This design was run with modified .lib files in place of the original ASAP7 PDK's. Gate delays, capacitances and power were changed (see the excerpt below), so these are not the results of the original ASAP7. The PDK's .lef, .gds and wire RC files are unchanged.

--- src/rtl/vga_pkg.sv ---
// Shared definitions for the VGA pixel-write arbiter: screen geometry,
// arbiter state encoding, pixel record and a visibility helper.
package vga_pkg;

    localparam int VGA_SCREEN_WIDTH  = 160;
    localparam int VGA_SCREEN_HEIGHT = 120;
    localparam int VGA_COLOR_DEPTH   = 9;
    localparam int VGA_NX            = 8;
    localparam int VGA_NY            = 7;

    typedef enum logic [0:0] {
        ST_ARB    = 1'b0,
        ST_LOCKED = 1'b1
    } arb_state_e;

    typedef struct packed {
        logic [VGA_NX-1:0]          x;
        logic [VGA_NY-1:0]          y;
        logic [VGA_COLOR_DEPTH-1:0] color;
    } pixel_t;

    // Unsigned bounds check done at 32 bits so any coordinate width compares exactly.
    function automatic logic pix_visible(input logic [31:0] px, input logic [31:0] py,
                                         input logic [31:0] w,  input logic [31:0] h);
        pix_visible = (px < w) && (py < h);
    endfunction

endpackage

--- src/rtl/rr_pick.sv ---
// Combinational round-robin priority selector: returns the first set request
// found searching ptr, ptr+1, ... wrapping at N (not at a power of two).
module rr_pick #(
    parameter int N  = 3,
    parameter int PW = $clog2(N)
) (
    input  logic [N-1:0]  req,
    input  logic [PW-1:0] ptr,
    output logic [N-1:0]  gnt
);

    logic [PW-1:0] idx;
    logic          found;

    // Walk the requests starting at ptr and keep only the first hit.
    always_comb begin
        gnt   = '0;
        found = 1'b0;
        idx   = '0;
        for (int k = 0; k < N; k++) begin
            idx      = PW'((int'(ptr) + k) % N);
            gnt[idx] = req[idx] & ~found;
            found    = found | req[idx];
        end
    end

endmodule

--- src/rtl/vga_write_arbiter.sv ---
// Round-robin arbiter sharing the vga_adapter pixel-write port between
// NUM_REQ producers, with per-requester burst lock and off-screen clipping.
// Optional build macro VGA_ARB_CLIP_COUNT_EN adds a saturating 16-bit
// count of clipped pixels on output clip_count.
module vga_write_arbiter
    import vga_pkg::*;
#(
    parameter int NUM_REQ       = 3,
    parameter int nX            = VGA_NX,
    parameter int nY            = VGA_NY,
    parameter int COLOR_DEPTH   = VGA_COLOR_DEPTH,
    parameter int SCREEN_WIDTH  = VGA_SCREEN_WIDTH,
    parameter int SCREEN_HEIGHT = VGA_SCREEN_HEIGHT
) (
    input  logic                           CLOCK_50,
    input  logic                           resetn,
    input  logic [NUM_REQ-1:0]             req_valid,
    input  logic [NUM_REQ-1:0]             req_lock,
    input  logic [NUM_REQ*nX-1:0]          req_x,
    input  logic [NUM_REQ*nY-1:0]          req_y,
    input  logic [NUM_REQ*COLOR_DEPTH-1:0] req_color,
    output logic [NUM_REQ-1:0]             req_ready,
    output logic [NUM_REQ-1:0]             grant,
    output logic [nX-1:0]                  x,
    output logic [nY-1:0]                  y,
    output logic [COLOR_DEPTH-1:0]         color,
    output logic                           write,
    output logic                           locked
`ifdef VGA_ARB_CLIP_COUNT_EN
    ,
    output logic [15:0]                    clip_count
`endif
);

    localparam int PW = $clog2(NUM_REQ);

    arb_state_e             state_q, state_d;
    logic [PW-1:0]          owner_q, owner_d;
    logic [PW-1:0]          ptr_q, ptr_d;

    logic [NUM_REQ-1:0]     rr_gnt_s;
    logic [NUM_REQ-1:0]     grant_s;
    logic                   accept_s;
    logic [PW-1:0]          win_s;
    logic [nX-1:0]          win_x_s;
    logic [nY-1:0]          win_y_s;
    logic [COLOR_DEPTH-1:0] win_color_s;
    logic                   visible_s;

    logic [nX-1:0]          x_q, x_d;
    logic [nY-1:0]          y_q, y_d;
    logic [COLOR_DEPTH-1:0] color_q, color_d;
    logic                   write_q, write_d;

    // Next round-robin start: one past p, wrapping at NUM_REQ.
    function automatic logic [PW-1:0] ptr_inc(input logic [PW-1:0] p);
        if (p == PW'(NUM_REQ - 1)) begin
            ptr_inc = '0;
        end else begin
            ptr_inc = p + PW'(1);
        end
    endfunction

    rr_pick #(
        .N  (NUM_REQ),
        .PW (PW)
    ) u_rr_pick (
        .req (req_valid),
        .ptr (ptr_q),
        .gnt (rr_gnt_s)
    );

    // Output decode: grant from state (gated off while reset is asserted).
    always_comb begin
        grant_s = '0;
        if (!resetn) begin
            grant_s = '0;
        end else begin
            case (state_q)
                ST_ARB:    grant_s = rr_gnt_s;
                ST_LOCKED: grant_s = req_valid[owner_q] ? (NUM_REQ'(1) << owner_q) : '0;
                default:   grant_s = '0;
            endcase
        end
    end

    assign req_ready = grant_s & req_valid;
    assign accept_s  = |req_ready;
    assign grant     = grant_s;

    // Encode the one-hot grant into the winner index.
    always_comb begin
        win_s = '0;
        for (int i = 0; i < NUM_REQ; i++) begin
            win_s = grant_s[i] ? PW'(i) : win_s;
        end
    end

    assign win_x_s     = req_x[int'(win_s)*nX +: nX];
    assign win_y_s     = req_y[int'(win_s)*nY +: nY];
    assign win_color_s = req_color[int'(win_s)*COLOR_DEPTH +: COLOR_DEPTH];
    assign visible_s   = pix_visible(32'(win_x_s), 32'(win_y_s),
                                     32'(SCREEN_WIDTH), 32'(SCREEN_HEIGHT));

    // Next-state logic for lock ownership and the round-robin pointer.
    always_comb begin
        state_d = state_q;
        owner_d = owner_q;
        ptr_d   = ptr_q;
        case (state_q)
            ST_ARB: begin
                if (accept_s) begin
                    if (req_lock[win_s]) begin
                        state_d = ST_LOCKED;
                        owner_d = win_s;
                    end else begin
                        ptr_d = ptr_inc(win_s);
                    end
                end else begin
                    state_d = ST_ARB;
                end
            end
            ST_LOCKED: begin
                // Lock low releases both on a final accepted beat and on an
                // idle owner; either way the others compete next cycle.
                if (!req_lock[owner_q]) begin
                    state_d = ST_ARB;
                    ptr_d   = ptr_inc(owner_q);
                end else begin
                    state_d = ST_LOCKED;
                end
            end
            default: begin
                state_d = ST_ARB;
            end
        endcase
    end

    // State register: arbiter state, lock owner and round-robin pointer.
    always_ff @(posedge CLOCK_50 or negedge resetn) begin
        if (!resetn) begin
            state_q <= ST_ARB;
            owner_q <= '0;
            ptr_q   <= '0;
        end else begin
            state_q <= state_d;
            owner_q <= owner_d;
            ptr_q   <= ptr_d;
        end
    end

    // Pixel datapath next values: capture the winner, hold when idle.
    always_comb begin
        x_d     = x_q;
        y_d     = y_q;
        color_d = color_q;
        write_d = 1'b0;
        if (accept_s) begin
            x_d     = win_x_s;
            y_d     = win_y_s;
            color_d = win_color_s;
            write_d = visible_s;
        end else begin
            write_d = 1'b0;
        end
    end

    // Registered pixel port toward vga_adapter.
    always_ff @(posedge CLOCK_50 or negedge resetn) begin
        if (!resetn) begin
            x_q     <= '0;
            y_q     <= '0;
            color_q <= '0;
            write_q <= 1'b0;
        end else begin
            x_q     <= x_d;
            y_q     <= y_d;
            color_q <= color_d;
            write_q <= write_d;
        end
    end

    assign x      = x_q;
    assign y      = y_q;
    assign color  = color_q;
    assign write  = write_q;
    assign locked = (state_q == ST_LOCKED);

`ifdef VGA_ARB_CLIP_COUNT_EN
    logic [15:0] clip_q, clip_d;

    // Saturating count of accepted pixels that fell off-screen.
    always_comb begin
        clip_d = clip_q;
        if (accept_s && !visible_s && (clip_q != 16'hFFFF)) begin
            clip_d = clip_q + 16'd1;
        end else begin
            clip_d = clip_q;
        end
    end

    // Clip counter register.
    always_ff @(posedge CLOCK_50 or negedge resetn) begin
        if (!resetn) begin
            clip_q <= 16'd0;
        end else begin
            clip_q <= clip_d;
        end
    end

    assign clip_count = clip_q;
`endif

endmodule

--- config.mk ---
export PLATFORM = asap7
export DESIGN_NAME = vga_write_arbiter
export DESIGN_NICKNAME = d
export VERILOG_FILES = /design/src/rtl/vga_pkg.sv /design/src/rtl/rr_pick.sv /design/src/rtl/vga_write_arbiter.sv
export SDC_FILE = /design/constraint.sdc
export NUM_CORES = 1
export LEC_CHECK = 0
export CORE_UTILIZATION = 50
export CORNER = TC
export DETAILED_ROUTE_END_ITERATION = 8
export DONT_BUFFER_PORTS = 1
export GPL_TIMING_DRIVEN = 0
export PLACE_DENSITY = 0.71
export SLEW_MARGIN = 5
export SYNTH_ARGS = -nofsm -noshare
export SYNTH_HDL_FRONTEND = slang
export SYNTH_SLANG_ARGS = --single-unit
export TC_NLDM_LIB_FILES = /design/modified/asap7sc7p5t_AO_RVT_TT_nldm_211120.lib /design/modified/asap7sc7p5t_INVBUF_RVT_TT_nldm_220122.lib /design/modified/asap7sc7p5t_OA_RVT_TT_nldm_211120.lib /design/modified/asap7sc7p5t_SIMPLE_RVT_TT_nldm_211120.lib /design/modified/asap7sc7p5t_SEQ_RVT_TT_nldm_220123.lib
--- constraint.sdc ---
# times in ps, capacitances in fF
create_clock -name CLOCK_50 -period 610 [get_ports CLOCK_50]
set_clock_uncertainty 5 [all_clocks]
set_input_delay 122 -clock CLOCK_50 [delete_from_list [all_inputs] [get_ports CLOCK_50]]
set_output_delay 122 -clock CLOCK_50 [all_outputs]
set_load 0.5 [all_outputs]
--- asap7_excerpts/config.mk ---
# From asap7/config.mk (excerpt)
# The design's config.mk overrides what is set with ?=.
export DONT_USE_CELLS          = *x1p*_ASAP7* *xp*_ASAP7*
export DONT_USE_CELLS          += SDF* ICG*
export IO_PLACER_H             ?= M4
export IO_PLACER_V             ?= M5
export MIN_ROUTING_LAYER       ?= M2
export MIN_CLK_ROUTING_LAYER   ?= M4
export MAX_ROUTING_LAYER       ?= M7
--- asap7_excerpts/tech.lef ---
# From asap7/lef/asap7_tech_1x_201209.lef (excerpt)
LAYER M1
  TYPE ROUTING ;
  DIRECTION VERTICAL ;
  PITCH 0.036 ;
  WIDTH 0.018 ;
END M1
LAYER M2
  TYPE ROUTING ;
  DIRECTION HORIZONTAL ;
  WIDTH 0.018 ;
  PITCH 0.045 0.036 ;
END M2
LAYER M3
  TYPE ROUTING ;
  DIRECTION VERTICAL ;
  PITCH 0.036 ;
  WIDTH 0.018 ;
END M3
LAYER M4
  TYPE ROUTING ;
  DIRECTION HORIZONTAL ;
  PITCH 0.048 ;
  WIDTH 0.024 ;
END M4
LAYER M5
  TYPE ROUTING ;
  DIRECTION VERTICAL ;
  PITCH 0.048 ;
  WIDTH 0.024 ;
END M5
LAYER M6
  TYPE ROUTING ;
  DIRECTION HORIZONTAL ;
  PITCH 0.064 ;
  WIDTH 0.032 ;
END M6
LAYER M7
  TYPE ROUTING ;
  DIRECTION VERTICAL ;
  PITCH 0.064 ;
  WIDTH 0.032 ;
  TYPE ROUTING ;
  DIRECTION VERTICAL ;
END M7
# From asap7/lef/asap7sc7p5t_28_R_1x_220121a.lef (excerpt)
SITE asap7sc7p5t
  CLASS CORE ;
  SIZE 0.054 BY 0.270 ;
END asap7sc7p5t
--- asap7_excerpts/setRC.tcl ---
# From asap7/setRC.tcl (excerpt)
# kohm/um and fF/um, for estimates until the routed wires are extracted.
set_layer_rc -layer M2 -resistance 4.62311E-02 -capacitance 1.84542E-01
set_layer_rc -layer M3 -resistance 3.63251E-02 -capacitance 1.53955E-01
set_layer_rc -layer M4 -resistance 2.03083E-02 -capacitance 1.89434E-01
set_layer_rc -layer M5 -resistance 1.93005E-02 -capacitance 1.71593E-01
set_layer_rc -layer M6 -resistance 1.18619E-02 -capacitance 1.76146E-01
set_layer_rc -layer M7 -resistance 1.25311E-02 -capacitance 1.47030E-01
set_wire_rc -signal -resistance 3.23151E-02 -capacitance 1.73323E-01
set_wire_rc -clock -resistance 5.13971E-02 -capacitance 1.44549E-01
--- asap7_excerpts/modified/cells.lib ---
/* modified .lib: these are not the original PDK's values */
/* An excerpt, not the whole library; the values are the modified ones that the flow read. It holds,
   for a selection of cell families, the type with the most total area after synthesis (run 1). Some
   cells of the worst setup path after layout (run 1) are included. Delay tables are given for some
   arcs of that path, cut to the rows and columns near its slews and loads. Of an arc's conditions,
   only those that set its delay on the path are kept. The other tables are samples, cut to their
   first index points. Units and nominal conditions, the same in each file, are given once.
   Everything else is left out. */
/* /design/modified/asap7sc7p5t_AO_RVT_TT_nldm_211120.lib (modified) */
library (asap7sc7p5t_AO_RVT_TT_nldm_211120) {
  delay_model : table_lookup;
  capacitive_load_unit (1,ff);
  leakage_power_unit : "1pW";
  time_unit : "1ps";
  voltage_unit : "1V";
  nom_voltage : 0.7;
  lu_table_template (delay_template_7x7_x1) {
    variable_1 : input_net_transition;
    variable_2 : total_output_net_capacitance;
  }
  power_lut_template (power_template_7x7_x1) {
    variable_1 : input_transition_time;
    variable_2 : total_output_net_capacitance;
  }
  cell (AO21x1_ASAP7_75t_R) {
    area : 0.08748;
    pin (Y) {
      direction : output;
      function : "(A1 * A2) + (B)";
      max_capacitance : 46.08;
      timing () {
        related_pin : "A1";
        timing_sense : positive_unate;
        timing_type : combinational;
        cell_fall (delay_template_7x7_x1) {
          index_1 ("20, 40, 80");
          index_2 ("0.72, 1.44");
          values ( \
            "28.0914, 31.5758", \
            "34.4075, 38.0106", \
            "43.0392, 46.7949" \
          );
        }
      }
    }
    pin (A1) {
      direction : input;
      capacitance : 0.683911;
      rise_capacitance : 0.683911;
      fall_capacitance : 0.673399;
    }
    pin (A2) {
      direction : input;
      capacitance : 0.701125;
      rise_capacitance : 0.701125;
      fall_capacitance : 0.70062;
    }
    pin (B) {
      direction : input;
      capacitance : 0.702007;
      rise_capacitance : 0.694347;
      fall_capacitance : 0.702007;
    }
  }
  cell (AO21x2_ASAP7_75t_R) {
    area : 0.10206;
    pin (Y) {
      direction : output;
      function : "(A1 * A2) + (B)";
      max_capacitance : 92.16;
      timing () {
        related_pin : "A2";
        timing_sense : positive_unate;
        timing_type : combinational;
        cell_fall (delay_template_7x7_x1) {
          index_1 ("10, 20, 40");
          index_2 ("1.44, 2.88, 5.76");
          values ( \
            "28.6997, 32.692, 39.3056", \
            "32.203, 36.181, 42.7565", \
            "39.0438, 43.0077, 49.5603" \
          );
        }
      }
    }
    pin (A1) {
      direction : input;
      capacitance : 0.684297;
      rise_capacitance : 0.684297;
      fall_capacitance : 0.674982;
    }
    pin (A2) {
      direction : input;
      capacitance : 0.703314;
      rise_capacitance : 0.703314;
      fall_capacitance : 0.70282;
    }
    pin (B) {
      direction : input;
      capacitance : 0.704109;
      rise_capacitance : 0.695203;
      fall_capacitance : 0.704109;
    }
  }
  cell (AO221x1_ASAP7_75t_R) {
    area : 0.1458;
    leakage_power () {
      value : 102.142;
    }
    pin (Y) {
      direction : output;
      function : "(A1 * A2) + (B1 * B2) + (C)";
      max_capacitance : 46.08;
      internal_power () {
        related_pin : "C";
        when : "(!A1 * !A2 * !B1 * !B2)";
        rise_power (power_template_7x7_x1) {
          index_1 ("5, 10");
          index_2 ("0.72, 1.44, 2.88");
          values ( \
            "0.11982, 0.124637, 0.12916", \
            "0.116941, 0.121552, 0.126393" \
          );
        }
      }
    }
    pin (A1) {
      direction : input;
      capacitance : 0.580449;
      rise_capacitance : 0.571853;
      fall_capacitance : 0.580449;
    }
    pin (A2) {
      direction : input;
      capacitance : 0.538255;
      rise_capacitance : 0.535532;
      fall_capacitance : 0.538255;
    }
    pin (B1) {
      direction : input;
      capacitance : 0.636938;
      rise_capacitance : 0.636703;
      fall_capacitance : 0.636938;
    }
    pin (B2) {
      direction : input;
      capacitance : 0.596493;
      rise_capacitance : 0.596493;
      fall_capacitance : 0.589668;
    }
    pin (C) {
      direction : input;
      capacitance : 0.592439;
      rise_capacitance : 0.58456;
      fall_capacitance : 0.592439;
    }
  }
  cell (AO221x2_ASAP7_75t_R) {
    area : 0.16038;
    pin (Y) {
      direction : output;
      function : "(A1 * A2) + (B1 * B2) + (C)";
      max_capacitance : 92.16;
      timing () {
        related_pin : "B1";
        timing_sense : positive_unate;
        timing_type : combinational;
        when : "(A1 * !A2 * B2 * !C)";
        cell_fall (delay_template_7x7_x1) {
          index_1 ("5, 10, 20, 40");
          index_2 ("1.44, 2.88");
          values ( \
            "38.5511, 43.3157", \
            "39.9792, 44.7353", \
            "43.0536, 47.8118", \
            "50.0443, 54.8038" \
          );
        }
      }
    }
    pin (A1) {
      direction : input;
      capacitance : 0.579761;
      rise_capacitance : 0.571208;
      fall_capacitance : 0.579761;
    }
    pin (A2) {
      direction : input;
      capacitance : 0.537675;
      rise_capacitance : 0.535228;
      fall_capacitance : 0.537675;
    }
    pin (B1) {
      direction : input;
      capacitance : 0.636598;
      rise_capacitance : 0.636365;
      fall_capacitance : 0.636598;
    }
    pin (B2) {
      direction : input;
      capacitance : 0.596201;
      rise_capacitance : 0.596201;
      fall_capacitance : 0.589422;
    }
    pin (C) {
      direction : input;
      capacitance : 0.591978;
      rise_capacitance : 0.58389;
      fall_capacitance : 0.591978;
    }
  }
}
/* /design/modified/asap7sc7p5t_INVBUF_RVT_TT_nldm_220122.lib (modified) */
library (asap7sc7p5t_INVBUF_RVT_TT_nldm_211120) {
  lu_table_template (delay_template_7x7_x1) {
    variable_1 : input_net_transition;
    variable_2 : total_output_net_capacitance;
  }
  cell (BUFx2_ASAP7_75t_R) {
    area : 0.0729;
    leakage_power () {
      value : 233.288;
    }
    pin (Y) {
      direction : output;
      function : "A";
      max_capacitance : 92.16;
      timing () {
        related_pin : "A";
        timing_sense : positive_unate;
        timing_type : combinational;
        cell_rise (delay_template_7x7_x1) {
          index_1 ("10, 20, 40");
          index_2 ("1.44, 2.88, 5.76, 11.52");
          values ( \
            "14.0143, 16.4452, 21.0019, 29.5174", \
            "16.4337, 18.8811, 23.336, 31.8495", \
            "20.4455, 22.9696, 27.4709, 36.0209" \
          );
        }
      }
    }
    pin (A) {
      direction : input;
      capacitance : 0.721277;
      rise_capacitance : 0.721277;
      fall_capacitance : 0.72121;
    }
  }
  cell (INVx1_ASAP7_75t_R) {
    area : 0.04374;
    leakage_power () {
      value : 50.6472;
    }
    pin (Y) {
      direction : output;
      function : "!A";
      max_capacitance : 46.08;
    }
    pin (A) {
      direction : input;
      capacitance : 0.570334;
      rise_capacitance : 0.570334;
      fall_capacitance : 0.570075;
    }
  }
  cell (INVx2_ASAP7_75t_R) {
    area : 0.05832;
    pin (Y) {
      direction : output;
      function : "!A";
      max_capacitance : 92.16;
      timing () {
        related_pin : "A";
        timing_sense : negative_unate;
        timing_type : combinational;
        cell_rise (delay_template_7x7_x1) {
          index_1 ("20, 40, 80");
          index_2 ("2.88, 5.76");
          values ( \
            "15.412, 21.6117", \
            "20.8868, 28.9236", \
            "28.3323, 39.6243" \
          );
        }
      }
    }
    pin (A) {
      direction : input;
      capacitance : 1.09739;
      rise_capacitance : 1.09739;
      fall_capacitance : 1.09628;
    }
  }
}
/* /design/modified/asap7sc7p5t_OA_RVT_TT_nldm_211120.lib (modified) */
library (asap7sc7p5t_OA_RVT_TT_nldm_211120) {
  lu_table_template (delay_template_7x7_x1) {
    variable_1 : input_net_transition;
    variable_2 : total_output_net_capacitance;
  }
  power_lut_template (power_template_7x7_x1) {
    variable_1 : input_transition_time;
    variable_2 : total_output_net_capacitance;
  }
  cell (OA211x2_ASAP7_75t_R) {
    area : 0.11664;
    leakage_power () {
      value : 136.264;
    }
    pin (Y) {
      direction : output;
      function : "(A1 * B * C) + (A2 * B * C)";
      max_capacitance : 92.16;
      timing () {
        related_pin : "A1";
        timing_sense : positive_unate;
        timing_type : combinational;
        cell_rise (delay_template_7x7_x1) {
          index_1 ("5, 10, 20");
          index_2 ("1.44, 2.88");
          values ( \
            "24.4862, 28.3831", \
            "25.7977, 29.6995", \
            "28.6786, 32.5662" \
          );
        }
      }
      internal_power () {
        related_pin : "C";
        when : "(!A1 * A2 * B)";
        rise_power (power_template_7x7_x1) {
          index_1 ("5, 10");
          index_2 ("1.44, 2.88, 5.76");
          values ( \
            "0.145961, 0.150755, 0.156881", \
            "0.144432, 0.149334, 0.155881" \
          );
        }
      }
    }
    pin (A1) {
      direction : input;
      capacitance : 0.53202;
      rise_capacitance : 0.526604;
      fall_capacitance : 0.53202;
    }
    pin (A2) {
      direction : input;
      capacitance : 0.56343;
      rise_capacitance : 0.56315;
      fall_capacitance : 0.56343;
    }
    pin (B) {
      direction : input;
      capacitance : 0.429255;
      rise_capacitance : 0.429255;
      fall_capacitance : 0.422428;
    }
    pin (C) {
      direction : input;
      capacitance : 0.440855;
      rise_capacitance : 0.440855;
      fall_capacitance : 0.431483;
    }
  }
}
/* /design/modified/asap7sc7p5t_SIMPLE_RVT_TT_nldm_211120.lib (modified) */
library (asap7sc7p5t_SIMPLE_RVT_TT_nldm_211120) {
  lu_table_template (delay_template_7x7_x1) {
    variable_1 : input_net_transition;
    variable_2 : total_output_net_capacitance;
  }
  cell (AND2x2_ASAP7_75t_R) {
    area : 0.08748;
    leakage_power () {
      value : 193.224;
    }
    pin (Y) {
      direction : output;
      function : "(A * B)";
      max_capacitance : 92.16;
      timing () {
        related_pin : "A";
        timing_sense : positive_unate;
        timing_type : combinational;
        cell_rise (delay_template_7x7_x1) {
          index_1 ("5, 10");
          index_2 ("1.44, 2.88, 5.76");
          values ( \
            "19.033, 22.5426, 28.6403", \
            "20.2194, 23.7184, 29.8396" \
          );
        }
      }
    }
    pin (A) {
      direction : input;
      capacitance : 0.473659;
      rise_capacitance : 0.473659;
      fall_capacitance : 0.460701;
    }
    pin (B) {
      direction : input;
      capacitance : 0.515796;
      rise_capacitance : 0.515504;
      fall_capacitance : 0.515796;
    }
  }
  cell (NAND2x1_ASAP7_75t_R) {
    area : 0.08748;
    leakage_power () {
      value : 104.008;
    }
    pin (Y) {
      direction : output;
      function : "(!A) + (!B)";
      max_capacitance : 46.08;
      timing () {
        related_pin : "A";
        timing_sense : negative_unate;
        timing_type : combinational;
        cell_rise (delay_template_7x7_x1) {
          index_1 ("5, 10, 20");
          index_2 ("0.72, 1.44, 2.88");
          values ( \
            "6.95266, 8.93867, 12.8123", \
            "8.10197, 10.1532, 14.0139", \
            "10.553, 12.5655, 16.474" \
          );
        }
      }
    }
    pin (A) {
      direction : input;
      capacitance : 0.960478;
      rise_capacitance : 0.960478;
      fall_capacitance : 0.925352;
    }
    pin (B) {
      direction : input;
      capacitance : 0.960621;
      rise_capacitance : 0.959178;
      fall_capacitance : 0.960621;
    }
  }
  cell (NOR2x1_ASAP7_75t_R) {
    area : 0.08748;
    leakage_power () {
      value : 122.274;
    }
    pin (Y) {
      direction : output;
      function : "(!A * !B)";
      max_capacitance : 46.08;
      timing () {
        related_pin : "A";
        timing_sense : negative_unate;
        timing_type : combinational;
        cell_rise (delay_template_7x7_x1) {
          index_1 ("5, 10");
          index_2 ("0.72, 1.44, 2.88");
          values ( \
            "6.2674, 8.16202, 11.8945", \
            "7.28277, 9.19235, 12.9442" \
          );
        }
      }
    }
    pin (A) {
      direction : input;
      capacitance : 1.16158;
      rise_capacitance : 1.11794;
      fall_capacitance : 1.16158;
    }
    pin (B) {
      direction : input;
      capacitance : 1.17993;
      rise_capacitance : 1.17993;
      fall_capacitance : 1.17706;
    }
  }
  cell (OR3x1_ASAP7_75t_R) {
    area : 0.08748;
    leakage_power () {
      value : 104.714;
    }
    pin (Y) {
      direction : output;
      function : "(A) + (B) + (C)";
      max_capacitance : 46.08;
      timing () {
        related_pin : "A";
        timing_sense : positive_unate;
        timing_type : combinational;
        cell_rise (delay_template_7x7_x1) {
          index_1 ("5, 10");
          index_2 ("0.72, 1.44");
          values ( \
            "14.236, 17.5105", \
            "16.029, 19.2973" \
          );
        }
      }
    }
    pin (A) {
      direction : input;
      capacitance : 0.561934;
      rise_capacitance : 0.561934;
      fall_capacitance : 0.559941;
    }
    pin (B) {
      direction : input;
      capacitance : 0.525409;
      rise_capacitance : 0.514656;
      fall_capacitance : 0.525409;
    }
    pin (C) {
      direction : input;
      capacitance : 0.525681;
      rise_capacitance : 0.513924;
      fall_capacitance : 0.525681;
    }
  }
  cell (TIEHIx1_ASAP7_75t_R) {
    area : 0.04374;
    leakage_power () {
      value : 0.754076;
    }
    pin (H) {
      direction : output;
      function : "1";
    }
  }
}
/* /design/modified/asap7sc7p5t_SEQ_RVT_TT_nldm_220123.lib (modified) */
library (asap7sc7p5t_SEQ_RVT_TT_nldm_220123) {
  lu_table_template (delay_template_7x7) {
    variable_1 : input_net_transition;
    variable_2 : total_output_net_capacitance;
  }
  power_lut_template (passive_power_template_7x1) {
    variable_1 : input_transition_time;
  }
  cell (DFFASRHQNx1_ASAP7_75t_R) {
    area : 0.37908;
    leakage_power () {
      value : 493.429;
    }
    pin (QN) {
      direction : output;
      function : "IQN";
      max_capacitance : 46.08;
      timing () {
        related_pin : "CLK";
        timing_sense : non_unate;
        timing_type : rising_edge;
        cell_fall (delay_template_7x7) {
          index_1 ("20, 40");
          index_2 ("5.76, 11.52");
          values ( \
            "79.7361, 99.8439", \
            "85.0107, 105.133" \
          );
        }
      }
    }
    pin (CLK) {
      direction : input;
      capacitance : 0.509189;
      rise_capacitance : 0.509189;
      fall_capacitance : 0.507206;
      internal_power () {
        when : "(!D * !RESETN * !SETN * !QN)";
        rise_power (passive_power_template_7x1) {
          index_1 ("5, 10, 20");
          values ( \
            "0.226962, 0.224492, 0.220344" \
          );
        }
      }
    }
    pin (D) {
      direction : input;
      capacitance : 0.617847;
      rise_capacitance : 0.617847;
      fall_capacitance : 0.614631;
    }
    pin (RESETN) {
      direction : input;
      capacitance : 0.813769;
      rise_capacitance : 0.813769;
      fall_capacitance : 0.811056;
    }
    pin (SETN) {
      direction : input;
      capacitance : 1.1874;
      rise_capacitance : 1.18496;
      fall_capacitance : 1.1874;
    }
    ff (IQN,IQNN) {
      clear : "!SETN";
      clocked_on : "CLK";
      next_state : "!D";
      preset : "!RESETN";
    }
  }
}
The following results are with the modified .lib, not the original.
# == The excerpt's cells in the synthesized netlist (run 1) ==
# synth_cells_by_type
cell,count,area_um2
DFFASRHQNx1,30,11.372
AO221x1,18,2.624
AO21x1,27,2.362
OA211x2,20,2.333
AND2x2,24,2.100
INVx1,36,1.575
BUFx2,18,1.312
NAND2x1,6,0.525
OR3x1,6,0.525
NOR2x1,5,0.437
AO221x2,2,0.321
INVx2,3,0.175
AO21x2,1,0.102
TIEHIx1,1,0.044
types not in the excerpt (16),44,5.351
all cells,241,31.157

# == Slew, load and delay along the final worst setup path (run 1) ==
# With extracted wires. A load is pins plus wire; the timer also models wire resistance, so a delay can differ from the table's value at that load.
# layout_path_start
path_kind,reg2out
launch_clk_at_ps,39.2
# layout_path_arcs
cell,arc,edge_in_out,input_wire_delay_ps,input_slew_ps,fanout,output_load_fF,arc_delay_ps,t_out_ps
DFFASRHQNx1,CLK -> QN,rise -> fall,0.0,23.0,7,6.46,82.8,121.9
AO21x1,A1 -> Y,fall -> fall,0.5,58.3,2,1.27,41.1,163.6
AO221x2,B1 -> Y,fall -> fall,0.1,16.8,3,2.65,45.9,209.5
AO21x2,A2 -> Y,fall -> fall,0.4,22.3,6,5.23,42.0,252.0
INVx2,A -> Y,fall -> rise,0.5,29.0,5,4.00,20.5,273.0
BUFx2,A -> Y,rise -> rise,0.3,25.7,11,9.87,30.0,303.3
BUFx2,A -> Y,rise -> rise,0.8,36.7,1,0.68,18.5,322.6
# layout_path_end
arrival_time_ps,322.7
required_time_ps,483.0
setup_slack_ps,160.3

The following results are with the modified .lib, not the original.
==> summary.txt, run 1 <==
Run status
  • Status: finished, final reports clean

Routing
  • DR WL/cell: 2.428 microns
  • M4 wire len: 113 microns
  • M2 WL: 264 microns
  • M3 WL: 339 microns
  • Router iterations before antenna repair: 5
  • Total number of vias: 2580
  • Initial drt markers: 108
  • Post-DR vias/cell: 7.725
  • Post-route ant nets: 0
  • Final WL: 811 microns
  • DRC viols: 0

Worst setup path
  • Worst Path Buf+Inv: 3
  • Crit path largest cell delay: 83 ps
  • Critical-path cell list: AO21x1, AO221x2, AO21x2, INVx2, BUFx2, BUFx2
  • Critical Path RT: 483 ps
  • Max FO, Critical Path: 11
  • Slowest cell on crit path: DFFASRHQNx1
  • Worst setup EP type: primary output
  • Setup crit start kind: register
  • Most frequent CP cell: BUFx2
  • Kind of critical path: reg -> out
  • CP Data Arrival Time: 323 ps
  • CP top delay family: compound AO/OA/AOI/OAI gates

Power and ir drop
  • VDD IR-drop max: 2042 uV
  • Pwr dens: 10230 nW/um^2
  • Leakage power: 26.27 nW

Synthesis
  • Top cells by area, synth: DFFASRHQNx1, AO221x1, AO21x1, OA211x2, AND2x2
  • Async S/R FF share, synth: 100.0%
  • Yosys cell types: 30
  • Yosys top cell by area: DFFASRHQNx1
  • Count leader, synth: INVx1
  • Most instantiated cells after synthesis: INVx1, DFFASRHQNx1, AO21x1
  • Number of synthesized register bits: 30
  • Yosys top cell area share: 36.50%
  • Cell Area, Synth: 31.16 sq um
  • Post-Synthesis Cells: 241
  • Sequential area share after synthesis: 36.50%
  • Syn Area/Cell: 0.1293 sq um
  • Synth Flop Type: DFFASRHQNx1
  • Synth warn: 1

Floorplanning
  • DIE WIDTH: 9.893 microns
  • Core footprint: 59.19 sq um
  • Die ar.: 97.87 sq um
  • I/O pins: 112
  • Die H: 9.893 microns
  • Cell row count: 28
  • Initial Util: 52.63%

Timing
  • Max Clk Rate: 2.224 GHz
  • Final setup vio count: 0
  • Least-Margin Pin Slew: 109.8 ps
  • Final setup TNS: 0 ps
  • Max-slew violations: 0
  • Unrepaired setup endpoints after global routing: false
  • Hold_ws: 47.04 ps
  • Endpoints failing hold: 0
  • Slew HR: 65.68%
  • Fin crit period: 449.7 ps
  • Final period util: 73.71%

Placement
  • IO Port Bufs: 0
  • Placement-stage cell area: 34.06 sq um
  • DP Wirelength: 632.9 microns
  • Routability cong.: 0.5296

CTS
  • H-tree depth: 2
  • Worst skew pair latency: 39 ps
  • CTS resizes: 0
  • Num CTS Buffers: 5
  • Maximum clock path buffer count: 2
  • Root Driver: BUFx2
  • Clock-pin slew on the worst setup and hold paths: 23 ps
  • Clock sink total: 30
  • Post-CTS Setup Inserts: 0
  • CTS tree: built
  • CTS Hold Bufs: 0

Final layout
  • N_diodes: 0
  • # nets final: 357
  • Share of cells above drive strength 1: 29.86%
  • Finished Cell Area: 34.67 sq um
  • P&R area growth vs syn: 11.28%

GRT
  • First-pass GRT wire length: 1202 microns
  • Grt total ovfl: 0
  • Pin count of the biggest net entering global routing: 33
  • GRT Total Usage: 9.844%
  • Number of global-route vias before repair: 2437

Hold path
  • Hold Path Class: reg -> reg

Run
  • Max-cap viol count: 0
## layer usage
layer / part of all wire (%) / global-route usage [%]
M3: 42 / 18.16
M6: 0 / 0
M7: 0 / 0
M5: 11 / 6.288
M2: 33 / 20.02
M4: 14 / 4.382
## power breakdown
part | leakage, nW | internal (W) | switching (W) | total [W]
Sequential | 8.87 | 0.0000853 | 0.0000155 | 0.000101
Combinational | 16.4 | 0.000102 | 0.000116 | 0.000219
Clock | 1.01 | 0.0000128 | 0.0000220 | 0.0000347
Total | 26.3 | 0.000201 | 0.000154 | 0.000355
## layout make-up
class                           count  area (sq um)
Multi-Input combinational cell    151         16.50
Buffer                             20         1.487
Tie cell                           30         1.312
Clock inverter                      2        0.1021
Sequential cell                    30         11.37
Clock buffer                        6        0.5103
Tap cell                           56         1.633
Fill cell                         350         24.52
Inverter                           39         1.750
## flip-flops by register name (all words and copies together) (netlist names)
register / count
color: 9
locked: 1
owner_q: 2
ptr_q: 2
write: 1
x: 8
y: 7
## cells in the final DEF (no fill, tap or decap)
| cell | netlist | final |
|---|---|---|
| NAND2x1 | 6 | 6 |
| BUFx3 | 2 | 2 |
| OR3x1 | 6 | 6 |
| AND2x2 | 24 | 24 |
| INVx2 | 3 | 4 |
| AO32x1 | 6 | 6 |
| OA22x2 | 1 | 1 |
| AOI211x1 | 2 | 2 |
| NAND2x2 | 1 | 1 |
| OA33x2 | 1 | 1 |
| AND4x1 | 2 | 2 |
| AO221x1 | 18 | 18 |
| OAI21x1 | 8 | 8 |
| TIEHIx1 | 1 | 30 |
| BUFx2 | 18 | 23 |
| AND3x1 | 1 | 1 |
| OR2x2 | 1 | 1 |
| AOI22x1 | 3 | 3 |
| AO21x2 | 1 | 1 |
| AO21x1 | 27 | 27 |
| OA21x2 | 2 | 2 |
| NAND3x1 | 1 | 1 |
| OA211x2 | 20 | 20 |
| BUFx6f | 0 | 1 |
| AO221x2 | 2 | 2 |
| AO22x1 | 6 | 6 |
| OR4x1 | 2 | 2 |
| NOR2x1 | 5 | 5 |
| DFFASRHQNx1 | 30 | 30 |
| INVx1 | 36 | 37 |
| AOI21x1 | 5 | 5 |
## path summary, 6_finish.rpt
path,start,slack [ps],to,cells past startpoint
worst max register to register,ptr_q[0]$_DFFE_PN0P_,209,ptr_q[0]$_DFFE_PN0P_,8
worst min register to register,y[3]$_DFFE_PN0P_,47,y[3]$_DFFE_PN0P_,1
max in group asynchronous,resetn,532,color[2]$_DFFE_PN0P_,0
worst min-delay path,y[3]$_DFFE_PN0P_,47,y[3]$_DFFE_PN0P_,1
worst max-delay path,ptr_q[0]$_DFFE_PN0P_,160,req_ready[1],6
min in group asynchronous,resetn,52,ptr_q[0]$_DFFE_PN0P_,0
## metrics by stage
step                      setup slack (ps)  util (%)  instances  power (W)
after global routing                 147.8     58.57        334  0.0003689
final                                160.3     58.57        334  0.0003545
after CTS                            159.6     58.57        334  0.0003557
after global placement               174.3     57.54        326  0.0003187
after floorplan                      194.1         -        270  0.0002949
after detailed placement             173.0     57.54        326  0.0003211
## logic make-up (layout without fill, tap and decap cells)
logic type	count (synthesis)	count (layout)	share of synthesized area [%]
AND/OR/NAND/NOR	49	49	14.37
other	1	30	0.1404
flip-flops	30	30	36.50
AO/OA/AOI/OAI	102	102	38.61
buffers and inverters	59	67	10.39
## worst register-to-register path, delay by kind of cell (launching register included)
kind / cells / stage delay [ps]
flops: 1 / 82
buf+inv: 1 / 20
compound gates: 7 / 280
Power figures use the tool's default switching activity.
==> run 2: changes to the inputs <==
Settings changed: PLACE_DENSITY 0.71 to 0.73.
Clock period 610 ps to 410 ps, I/O delays scaled along.
The following results are with the modified .lib, not the original.
==> run 2 against run 1 <==
Sequential power up 47%. Largest power group unchanged. Die area stayed put. Routed wire length fell by 3.0%. First-iteration DRC count down 25%. Highest routed layer unchanged. Sequential cell count unchanged. Cell count rose by 0.30%. Non-clock buffer count is 1 higher. Via count fell by 0.62%.
==> summary.txt, run 2 (synthesized netlist as in run 1, its figures left out) <==
Run status
  • Status: finished, final reports clean

Floorplanning
  • I/O pins: 112 (unchanged)
  • Initial Util: 52.63% (unchanged)
  • Core footprint: 59.19 sq um (unchanged)
  • Die ar.: 97.87 sq um (unchanged)
  • Cell row count: 28 (unchanged)
  • Die H: 9.893 microns (unchanged)
  • DIE WIDTH: 9.893 microns (unchanged)

Final layout
  • Max FFs per register: 9 (unchanged)
  • P&R area growth vs syn: 11.98%
  • # nets final: 358 (+0.28%)
  • Sequential cell area: 11.37 sq um (unchanged)
  • Multi-input logic area: 16.50 sq um (unchanged)
  • N_diodes: 0 (unchanged)
  • Share of cells above drive strength 1: 30.47% (+0.61 points)
  • Most frequent cells in the layout: INVx1, DFFASRHQNx1, TIEHIx1, AO21x1, AND2x2
  • Most common cell after layout, fill and taps aside: INVx1
  • Filler cell count: 362 (+3.4%)

Hold path
  • Hold Path Class: in -> async

CTS
  • Clock sink total: 30 (unchanged)
  • CTS tree: built
  • Worst skew pair latency: 40 ps (about the same)
  • Root Driver: BUFx2
  • CTS resizes: 0 (unchanged)
  • CTS Hold Bufs: 0 (unchanged)
  • Maximum clock path buffer count: 2 (unchanged)
  • Num CTS Buffers: 5 (unchanged)
  • H-tree depth: 2 (unchanged)
  • Clock-pin slew on the worst setup and hold paths: 25 ps (+2 ps)
  • Post-CTS Setup Inserts: 1 (+1)

Timing
  • Endpoints failing hold: 0 (unchanged)
  • Max-slew violations: 0 (unchanged)
  • Unrepaired setup endpoints after global routing: false
  • Final setup vio count: 0 (unchanged)
  • Max Clk Rate: 2.537 GHz
  • Fin crit period: 394.2 ps
  • Least-Margin Pin Slew: 105.5 ps (-4.340 ps)
  • Final setup TNS: 0 ps (unchanged)
  • Final period util: 96.13%
  • Post-route worst setup slack: 15.85 ps (-144.5 ps)
  • Slew HR: 67.04% (+1.4 points)
  • Hold_ws: 12.01 ps (-35.03 ps)

Routing
  • Router iterations before antenna repair: 4 (-1)
  • Total number of vias: 2564 (-0.62%)
  • Initial drt markers: 81 (-25%)
  • DRC viols: 0 (unchanged)
  • DR WL/cell: 2.349 microns (-3.2%)
  • Post-route ant nets: 0 (unchanged)
  • Final WL: 787 microns (-3.0%)
  • Post-DR vias/cell: 7.654 (-0.92%)

Worst setup path
  • FF-to-FF path depth: 8 (unchanged)
  • Critical Path RT: 323 ps (-160 ps)
  • Kind of critical path: reg -> out
  • CP Data Arrival Time: 307 ps (-16 ps)
  • Reg2reg setup slack: 16 ps (-192 ps)
  • Setup crit start kind: register
  • Max FO, Critical Path: 11 (unchanged)
  • Crit path from: owner_q[1]$_DFFE_PN0P_
  • Worst setup EP type: primary output
  • Reg2reg start: ptr_q[1]$_DFFE_PN0P_
  • Reg-to-reg endpoint: ptr_q[0]$_DFFE_PN0P_

Placement
  • IO Port Bufs: 0 (unchanged)
  • Routability cong.: 0.5476 (+3.4%)
  • DP Wirelength: 622.9 microns (-1.6%)
  • Pre-CTS setup slack: 4.747 ps (-168.3 ps)

GRT
  • Grt total ovfl: 0 (unchanged)
  • Number of global-route vias before repair: 2402 (-1.4%)
  • Pin count of the biggest net entering global routing: 33 (unchanged)
  • First-pass GRT wire length: 1189 microns (-1.1%)
  • GRT Total Usage: 9.624% (-0.22 points)

Power and ir drop
  • Pwr dens: 15390 nW/um^2 (+50%)
  • Leakage power: 26.85 nW (+2.2%)
  • VDD IR-drop max: 3562 uV (+74%)

Run
  • Max-cap viol count: 0 (unchanged)
run 2: cell count changes in the layout (fill, tap and decap cells not counted):
cell / delta
BUFx3: +1
BUFx6f: +1
INVx1: -1
INVx2: -1
INVx4: +1
run 2: per-layer routing:
metal,up-vias,track usage [%],wire [microns]
M7,-,0,0
M6,0,0,0
M5,0,5.900,86
M4,80,4.547,105
M3,237,17.56,332
M2,1336,19.78,262
M1,911,-,-
run 2: layout make-up:
class | count | share of cell area (%)
multi-input combinational | 151 | 47.30
inverter | 39 | 5.015
clock buffer | 7 | 1.880
sequential | 30 | 32.60
clock inverter | 1 | 0.2507
timing repair buffer | 1 | 0.2507
tie | 30 | 3.761
buffer | 20 | 4.262
tap | 56 | 4.680
run 2: metrics by stage:
step	instance area, sq um	util, %	instances	total power, W
2_1_floorplan	32.43	-	270	0.0004388
3_3_place_gp	34.06	57.54	326	0.0004745
3_5_place_dp	34.06	57.54	326	0.0004769
4_1_cts	34.89	58.94	335	0.0005383
5_1_grt	34.89	58.94	335	0.0005583
6_report	34.89	58.94	335	0.0005369
run 2: power breakdown:
part	total [W]	switching (W)	internal [W]
logic	0.000329	0.000175	0.000154
clock network	0.0000605	0.0000354	0.0000251
registers	0.000148	0.0000209	0.000127
total	0.000537	0.000231	0.000306
run 2: worst max path at each step:
stage	end	depth (start not counted)	slack (ps)
floorplan	ptr_q[0]$_DFFE_PN0P_	8	37
global placement	ptr_q[0]$_DFFE_PN0P_	8	8
finish	req_ready[1]	6	16
CTS	req_ready[1]	6	14
global route	ptr_q[0]$_DFFE_PN0P_	8	2
detailed placement	ptr_q[0]$_DFFE_PN0P_	8	5
run 2: critical path, stage by stage (launching register included):
cell and delay, ps:
DFFASRHQNx1 70, INVx1 25, OR4x1 53, AO21x2 48, INVx2 21, BUFx2 30
BUFx2 18
==> run 3: changes to the inputs <==
Settings changed: SETUP_SLACK_MARGIN set to 20.0.
The following results are with the modified .lib, not the original.
==> run 3 against run 2 <==
Critical path depth unchanged. First-iteration DRC count up 22%. Via count up 0.59%. Largest power group unchanged. Sequential share of layout area down 0.24 points. Count of clock-buffer cells in the layout unchanged. Largest cell class unchanged. Sequential cell count unchanged. Routed wire length up 0.64%. Non-clock buffer count up 3. Setup slack better by 15 ps. Final area up 0.75%. Combinational power up 2%.
==> summary.txt, run 3 (synthesized netlist as in run 1, its figures left out) <==
CTS
  • H-tree depth: 2 (unchanged)
  • CTS tree: built
  • Clock sink total: 30 (unchanged)
  • Maximum clock path buffer count: 2 (unchanged)
  • Root Driver: BUFx2
  • CTS resizes: 0 (unchanged)
  • Worst skew pair latency: 40 ps (about the same)
  • Clock-pin slew on the worst setup and hold paths: 26 ps (about the same)
  • Num CTS Buffers: 5 (unchanged)

Routing
  • DRC viols: 0 (unchanged)
  • Total number of vias: 2579 (+0.59%)
  • Max layer used: M5
  • Router iterations before antenna repair: 4 (unchanged)
  • Post-route ant nets: 0 (unchanged)
  • DR WL/cell: 2.343 microns (-0.26%)
  • M2 WL: 262 microns (unchanged)
  • Post-DR vias/cell: 7.630 (-0.31%)
  • Initial drt markers: 99 (+22%)
  • M4 wire len: 103 microns (-1.9%)
  • Final WL: 792 microns (+0.64%)
  • M3 WL: 340 microns (+2.4%)

Worst setup path
  • Max FO, Critical Path: 11 (unchanged)
  • Kind of critical path: reg -> out
  • Reg-to-reg endpoint: color[5]$_DFFE_PN0P_
  • CP Data Arrival Time: 292 ps (-15 ps)
  • Reg2reg setup slack: 36 ps (+20 ps)
  • Most frequent CP cell: BUFx2
  • Reg2reg start: owner_q[1]$_DFFE_PN0P_
  • Crit path largest cell delay: 69 ps (-2 ps)
  • Worst setup EP type: primary output
  • Slowest cell on crit path: DFFASRHQNx1
  • FF-to-FF path depth: 9 (+1)
  • Critical Path RT: 323 ps (about the same)
  • Critical-path cell list: INVx1, OR4x1, AO21x2, INVx2, BUFx2, BUFx2
  • Setup crit start kind: register

Final layout
  • Share of cells above drive strength 1: 31.21% (+0.74 points)
  • # nets final: 361 (+0.84%)
  • P&R area growth vs syn: 12.82%
  • Most frequent cells in the layout: INVx1, DFFASRHQNx1, TIEHIx1, AO21x1, AND2x2
  • Finished Cell Area: 35.15 sq um (+0.75%)
  • N_diodes: 0 (unchanged)
  • Max FFs per register: 9 (unchanged)
  • Most common cell after layout, fill and taps aside: INVx1

Timing
  • Post-route worst setup slack: 30.70 ps (+14.85 ps)
  • Max Clk Rate: 2.636 GHz (+3.9%)
  • Final setup vio count: 0 (unchanged)
  • Unrepaired setup endpoints after global routing: false
  • Hold_ws: 11.22 ps (-0.7929 ps)
  • Endpoints failing hold: 0 (unchanged)
  • Final setup TNS: 0 ps (unchanged)
  • Final period util: 92.51% (-3.6 points)
  • Fin crit period: 379.3 ps (-14.85 ps)
  • Least-Margin Pin Slew: 107.9 ps (+2.374 ps)
  • Slew HR: 66.30% (-0.74 points)
  • Max-slew violations: 0 (unchanged)

Power and ir drop
  • Leakage power: 27.50 nW (+2.4%)
  • VDD IR-drop max: 3576 uV (+0.38%)
  • Total power draw: 0.0005429 W (+1.1%)
  • Pwr dens: 15440 nW/um^2 (+0.35%)

Floorplanning
  • Initial Util: 52.63% (unchanged)
  • Die H: 9.893 microns (unchanged)
  • DIE WIDTH: 9.893 microns (unchanged)
  • Die ar.: 97.87 sq um (unchanged)
  • Cell row count: 28 (unchanged)
  • I/O pins: 112 (unchanged)
  • Core footprint: 59.19 sq um (unchanged)

Run
  • Max-cap viol count: 0 (unchanged)

Run status
  • Status: finished, final reports clean

Placement
  • Placement-stage cell area: 34.06 sq um (unchanged)
  • Pre-CTS setup slack: 4.747 ps (unchanged)
  • IO Port Bufs: 0 (unchanged)
  • DP Wirelength: 622.9 microns (unchanged)
  • Routability cong.: 0.5476 (unchanged)

GRT
  • First-pass GRT wire length: 1197 microns (+0.67%)
  • Number of global-route vias before repair: 2418 (+0.67%)
  • GRT Total Usage: 9.690% (+0.066 points)
  • Grt total ovfl: 0 (unchanged)
  • Pin count of the biggest net entering global routing: 33 (unchanged)

Hold path
  • Hold Path Class: in -> async
-- run 3: through the flow --
stage | utilization [%] | std cells
2_1_floorplan | - | 270
3_3_place_gp | 57.54 | 326
3_5_place_dp | 57.54 | 326
4_1_cts | 59.24 | 337
5_1_grt | 59.38 | 338
6_report | 59.38 | 338
-- run 3: routing by layer --
| layer | vias up | GRT usage, % |
|---|---|---|
| M5 | 0 | 5.943 |
| M1 | 917 | - |
| M3 | 232 | 17.85 |
| M2 | 1352 | 19.74 |
| M4 | 78 | 4.547 |
| M7 | - | 0 |
| M6 | 0 | 0 |
-- run 3: worst max path at each step --
stage	start	end
5_1_grt	owner_q[1]$_DFFE_PN0P_	req_ready[1]
6_report	owner_q[1]$_DFFE_PN0P_	req_ready[1]
4_1_cts	owner_q[1]$_DFFE_PN0P_	req_ready[1]
3_3_place_gp	ptr_q[0]$_DFFE_PN0P_	ptr_q[0]$_DFFE_PN0P_
3_5_place_dp	ptr_q[0]$_DFFE_PN0P_	ptr_q[0]$_DFFE_PN0P_
2_1_floorplan	ptr_q[0]$_DFFE_PN0P_	ptr_q[0]$_DFFE_PN0P_
-- run 3: layout make-up --
type	instances	area (sq um)
Buffer	20	1.487
Clock buffer	7	0.6561
Clock inverter	1	0.08748
Fill cell	364	24.04
Inverter	39	1.750
Multi-Input combinational cell	151	16.50
Sequential cell	30	11.37
Tap cell	56	1.633
Tie cell	30	1.312
Timing Repair Buffer	4	0.3499
-- run 3: power by group --
group	internal [W]	switching, W
Clock	0.0000251	0.0000356
Sequential	0.000127	0.0000194
Combinational	0.000158	0.000178
-- run 3: what timing repair did --
item	4_1_cts	5_1_grt
hold buffers	0	0
endpoints found under the setup margin	4	2
hold endpoints to repair	0	0
setup buffers	3	1
pin swaps	1	0
-- run 3: critical path: cells and delay by family, from the launching register on --
| family | cells | cell delay (ps) |
|---|---|---|
| AOI/OAI and AO/OA | 1 | 40 |
| and+or+nand+nor | 1 | 53 |
| buffers and inverters | 4 | 89 |
| DFF | 1 | 69 |
